`src/rtl/multi_cycle_ctrl.sv`:
```
// Multi-cycle CPU control unit.
// Steps each instruction through IF/ID/EXE/MEM/WB and decodes the current
// state, opcode and ALU zero flag into datapath enables and mux selects.
// Ports:
//   CLK, Reset     - clock (rising edge), asynchronous active-low reset
//   opcode, zero   - IR[31:26] (valid from ID onward), ALU result == 0
//   PCWre, IRWre, InsMemRW, mRD, mWR, RegWre - write/read enables
//   ALUSrcA, ALUSrcB, DBDataSrc, WrRegDSrc, ExtSel, RegDst, PCSrc, ALUOp
//                  - datapath selects
//   state          - current FSM state, for debug
module multi_cycle_ctrl #(
  parameter int unsigned OPW    = 6,
  parameter int unsigned ALUOPW = 3
) (
  input  logic              CLK,
  input  logic              Reset,
  input  logic [OPW-1:0]    opcode,
  input  logic              zero,
  output logic              PCWre,
  output logic              IRWre,
  output logic              InsMemRW,
  output logic              mRD,
  output logic              mWR,
  output logic              RegWre,
  output logic              ALUSrcA,
  output logic              ALUSrcB,
  output logic              DBDataSrc,
  output logic              WrRegDSrc,
  output logic              ExtSel,
  output logic [1:0]        RegDst,
  output logic [1:0]        PCSrc,
  output logic [ALUOPW-1:0] ALUOp,
  output logic [2:0]        state
);

  typedef enum logic [2:0] {
    S_IF     = 3'b000,
    S_ID     = 3'b001,
    S_EXE_LS = 3'b010,
    S_MEM    = 3'b011,
    S_WB_LD  = 3'b100,
    S_EXE_BR = 3'b101,
    S_EXE_AL = 3'b110,
    S_WB_AL  = 3'b111
  } state_t;

  localparam logic [OPW-1:0] OP_ADD  = OPW'(6'b000000);
  localparam logic [OPW-1:0] OP_SUB  = OPW'(6'b000001);
  localparam logic [OPW-1:0] OP_ORI  = OPW'(6'b010010);
  localparam logic [OPW-1:0] OP_SW   = OPW'(6'b110000);
  localparam logic [OPW-1:0] OP_LW   = OPW'(6'b110001);
  localparam logic [OPW-1:0] OP_BEQ  = OPW'(6'b110100);
  localparam logic [OPW-1:0] OP_J    = OPW'(6'b111000);
  localparam logic [OPW-1:0] OP_JR   = OPW'(6'b111001);
  localparam logic [OPW-1:0] OP_JAL  = OPW'(6'b111010);
  localparam logic [OPW-1:0] OP_HALT = OPW'(6'b111111);

  localparam logic [ALUOPW-1:0] ALU_ADD = ALUOPW'(3'b000);
  localparam logic [ALUOPW-1:0] ALU_SUB = ALUOPW'(3'b001);
  localparam logic [ALUOPW-1:0] ALU_OR  = ALUOPW'(3'b100);

  state_t cur_state;
  state_t nxt_state;

  // Opcode classes
  logic is_alu;
  logic is_ls;
  logic is_beq;
  logic is_jump;
  logic is_halt;

  assign is_alu  = (opcode == OP_ADD) || (opcode == OP_SUB) || (opcode == OP_ORI);
  assign is_ls   = (opcode == OP_LW) || (opcode == OP_SW);
  assign is_beq  = (opcode == OP_BEQ);
  assign is_jump = (opcode == OP_J) || (opcode == OP_JR) || (opcode == OP_JAL);
  assign is_halt = (opcode == OP_HALT);

  assign state = cur_state;

  // State register; reset forces IF without waiting for a clock
  always_ff @(posedge CLK or negedge Reset) begin
    if (!Reset) begin
      cur_state <= S_IF;
    end else begin
      cur_state <= nxt_state;
    end
  end

  // Next-state and output decode
  always_comb begin
    nxt_state = S_IF;
    PCWre     = 1'b0;
    IRWre     = 1'b0;
    InsMemRW  = 1'b0;
    mRD       = 1'b0;
    mWR       = 1'b0;
    RegWre    = 1'b0;
    ALUSrcA   = 1'b0;
    ALUSrcB   = 1'b0;
    DBDataSrc = 1'b0;
    WrRegDSrc = 1'b0;
    ExtSel    = 1'b0;
    RegDst    = 2'b10;
    PCSrc     = 2'b00;
    ALUOp     = ALU_ADD;

    case (cur_state)
      S_IF: begin
        InsMemRW  = 1'b1;
        IRWre     = 1'b1;
        nxt_state = S_ID;
      end

      S_ID: begin
        if (is_alu) begin
          nxt_state = S_EXE_AL;
        end else if (is_ls) begin
          nxt_state = S_EXE_LS;
        end else if (is_beq) begin
          nxt_state = S_EXE_BR;
        end else if (is_halt) begin
          nxt_state = S_ID;
        end else begin
          // Jumps retire here; unknown opcodes retire as NOP
          nxt_state = S_IF;
          PCWre     = 1'b1;
          if (opcode == OP_J) begin
            PCSrc = 2'b11;
          end else if (opcode == OP_JR) begin
            PCSrc = 2'b10;
          end else if (opcode == OP_JAL) begin
            PCSrc     = 2'b11;
            RegWre    = 1'b1;
            RegDst    = 2'b00;
            WrRegDSrc = 1'b0;
          end
        end
      end

      S_EXE_AL, S_WB_AL: begin
        // ALU controls held through write-back so the result stays stable
        if (opcode == OP_SUB) begin
          ALUOp = ALU_SUB;
        end else if (opcode == OP_ORI) begin
          ALUOp = ALU_OR;
        end
        ALUSrcB   = (opcode == OP_ORI);
        RegDst    = (opcode == OP_ORI) ? 2'b01 : 2'b10;
        WrRegDSrc = 1'b1;
        if (cur_state == S_EXE_AL) begin
          nxt_state = S_WB_AL;
        end else begin
          RegWre    = 1'b1;
          PCWre     = 1'b1;
          nxt_state = S_IF;
        end
      end

      S_EXE_LS: begin
        ALUSrcB   = 1'b1;
        ExtSel    = 1'b1;
        nxt_state = S_MEM;
      end

      S_MEM: begin
        ALUSrcB = 1'b1;
        ExtSel  = 1'b1;
        if (opcode == OP_LW) begin
          mRD       = 1'b1;
          nxt_state = S_WB_LD;
        end else begin
          mWR       = (opcode == OP_SW);
          PCWre     = (opcode == OP_SW);
          nxt_state = S_IF;
        end
      end

      S_WB_LD: begin
        ALUSrcB   = 1'b1;
        ExtSel    = 1'b1;
        mRD       = 1'b1;
        DBDataSrc = 1'b1;
        WrRegDSrc = 1'b1;
        RegDst    = 2'b01;
        RegWre    = 1'b1;
        PCWre     = 1'b1;
        nxt_state = S_IF;
      end

      S_EXE_BR: begin
        // zero is only meaningful here, after the compare subtraction
        ALUOp     = ALU_SUB;
        ExtSel    = 1'b1;
        PCWre     = 1'b1;
        PCSrc     = zero ? 2'b01 : 2'b00;
        nxt_state = S_IF;
      end

      default: begin
        nxt_state = S_IF;
      end
    endcase
  end

endmodule

```
`config.mk`:
```
export PLATFORM = asap7
export DESIGN_NAME = multi_cycle_ctrl
export DESIGN_NICKNAME = d
export VERILOG_FILES = /design/src/rtl/multi_cycle_ctrl.sv
export SDC_FILE = /design/constraint.sdc
export NUM_CORES = 1
export LEC_CHECK = 0
export BUFFER_PORTS_ARGS = -buffer_cell BUFx2_ASAP7_75t_R
export CELL_PAD_IN_SITES_DETAIL_PLACEMENT = 1
export CELL_PAD_IN_SITES_GLOBAL_PLACEMENT = 1
export CORE_MARGIN = 0.75
export CORE_UTILIZATION = 33
export CORNER = WC
export CTS_CLUSTER_DIAMETER = 10
export DETAILED_ROUTE_END_ITERATION = 10
export GPL_ROUTABILITY_DRIVEN = 0
export PLACE_DENSITY = 0.91
export SLEW_MARGIN = 20
export SYNTH_ARGS = -nofsm -noshare
export SYNTH_HDL_FRONTEND = slang
export SYNTH_SLANG_ARGS = --single-unit
```
`constraint.sdc`:
```
# times in ps, capacitances in fF
create_clock -name CLK -period 370 [get_ports CLK]
set_input_delay 18.5 -clock CLK [delete_from_list [all_inputs] [get_ports CLK]]
set_output_delay 18.5 -clock CLK [all_outputs]
set_load 10 [all_outputs]
```
==> metrics.txt <==
Overflow after GRT=0; Clk Latency, worst-skew pair=50 ps; Area contributors post-synth=DFFASRHQNx1 14%, NAND2x1 7.6%, BUFx6f 7.2%; Post-Route WL=281 um; clk buf depth=2; largest area contributor in the netlist=DFFASRHQNx1; worst hold slack=4.386 ps; vias=844; diode count=0; power density cells=11,110 mW/mm^2; DRC=0; Max Slew Vio Count=0; Die X=6.451 um; worst endpoint data arrival time=376 ps; slew margin rel.=71.17%; maximum clock rate=2536 MHz; Chip Height=6.451 um; RR Startpoint=state[1]$_DFF_PN0_; Crit. path cell count=5; clock skew=2.127 ps; Sw Pwr=85.55 uW; Fin. Hold Viols=0; synth unique cells=32; failing checks=setup timing; worst setup margin=-24.37 ps; Initial Utilization=33.88%; row cnt=18; post-synthesis sequential area ratio=14.05%; Top FF cell, synth=DFFASRHQNx1; DP HPWL=179.1 um; Avg WL per Cell=1.813 um; fin crit share=106.6%; DR vias/cell=5.445; Post-synth top cells=7 x NAND2x1, 6 x AO21x1, 6 x INVx1, 5 x AND2x2, 5 x OR3x1; Most Crowded Layer GR=M3; H-tree depth=1; layout cell share with drive strength beyond 1=67.23%; setup violators final=6; clock share of power=8.1%; worst hold path type=in -> async; crit path time final=394.4 ps; DRT Pass-1 Iters=2; Worst EP required=352 ps; number of port buffers=27; clk slew on worst S/H paths=16 ps; Tightest Pin Transition=92.27 ps; total track usage=7.236%; TritonCTS Sinks=3; Ys Warns=1; Die Area=41.62 um^2; share of total power in sequential cells=8.2%; cell leakage power=0.2234 uW; Critical Path, Cell by Cell=BUFx2 > NAND2x2 > NOR2x1 > AO221x2 > BUFx6f; CP top delay family=flip-flops; post-synthesis sequential element count=3; WP buf/inv=2; largest net degree at the start of global routing=9; cells after synthesis=76; Logic pwr share=83.7%; Mapped Area=8.092 um^2; Final nets=129; Syn Area/Cell=0.1065 um^2; CP endpoint kind=output pin; Max VDD drop=7259 uV; Internal=67.13 uW; critical path class=reg -> out; reg2reg path depth=6; initial drt markers=8; grt M2 use=13.82%; synthesis-to-finish area growth=70.09%; CTS tree=built; Yosys top cell area share=14.05%; cts bufs inserted=3; max-cap viol count=0; GR Layer Usage M4=1.935%; antenna viol nets, final=0; max incr delay on CP=121 ps; first-pass GRT wire length=391 um; CTS root buf=BUFx2; status=finished with violations; M3 usage=16.41%; RSZ-0062 raised after global routing=true; setup TNS=-60.58 ps; CP Max Fanout=6; crit path launch=state[1]$_DFF_PN0_; Slowest cell on crit path=DFFASRHQNx1; Core ar.=23.88 um^2; Top Ports=30; vias in the first global route=860; Sw Share=55.95%; Async SR Flop Fraction=100.0%; Critical Path Start Type=flop; max FFs per register=3; most common cell in the netlist=NAND2x1; DP Worst Slack=13.55 ps
## worst reg2reg max path: cells and delay by family (launching register included)
family,cells,stage delay (ps)
DFF,1,116
buffers and inverters,3,90
and+or+nand+nor,1,68
AOI/OAI and AO/OA,2,79
## power by group through the flow
stage / logic [uW] / registers, uW / clock network (uW)
final: 128 / 12.5 / 12.4
after global routing: 131 / 12.7 / 13.4
after detailed placement: 101 / 12.4 / 0
after floorplan: 90.1 / 10.3 / 0
after CTS: 116 / 12.0 / 12.3
after global placement: 100 / 12.2 / 0
## area by class of cell
type	instances	area (um^2)
tie cells	5	0.2187
fillers	197	10.12
multi-input cells	53	6.182
well taps	36	1.050
repair buffers	46	4.432
clock buffers	4	0.2916
inverters	8	0.4520
flip-flops and latches	3	1.137
## through the flow
stage	power (uW)	utilization [%]	instance area, um^2	instances
after floorplan	100.4	-	8.646	79
after CTS	140.4	52.81	12.61	151
after global routing	157.3	57.63	13.76	155
after detailed placement	113.9	46.34	11.07	139
final	152.9	57.63	13.76	155
after global placement	112.5	46.34	11.07	139
## cells by family after synthesis
group                     count (synthesis)  synth area share (%)
and+or+nand+nor                          36                 43.42
buffers and inverters                    18                 17.66
AOI/OAI and AO/OA                        16                 21.80
DFF                                       3                 14.05
other                                     2                 1.081
xor gates and xnor gates                  1                 1.982
## layer usage
layer	vias to the layer above	routed length, um
M1	336	-
M2	445	99
M3	52	158
M4	11	16
M5	0	7
M6	0	0
M7	-	0
## layout by cell type (no fill, tap or decap), drive strengths merged
master      n
TIELO       2
AND5        1
OR5         1
NOR2        3
TIEHI       3
OAI21       3
BUF        50
DFFASRHQN   3
AOI211      1
OA21        2
NOR3        1
NAND2       7
AND4        1
XOR2        1
AND3        4
INV         8
OR4         4
OA211       1
AOI21       1
OR3         5
AO221       1
NAND3       1
OR2         3
AND2        5
AO32        1
AO21        6
## path summary, 6_finish.rpt
kind                                 endpoint  slack [ps]
min in group CLK           state[2]$_DFF_PN0_          36
setup reg to reg           state[2]$_DFF_PN0_         -14
setup / recovery                        PCWre         -24
max in group asynchronous  state[1]$_DFF_PN0_         349
hold reg to reg            state[1]$_DFF_PN0_         151
hold / removal             state[0]$_DFF_PN0_           4
## timing repair
action                                 CTS  global route
resized for setup                       19            29
setup buffers                            6             4
setup endpoints to repair               10            16
endpoints found under the hold margin    3             0
hold buffers                             2             0
pin swaps                                1             6
No activity file was read; power rests on OpenSTA's default activity.
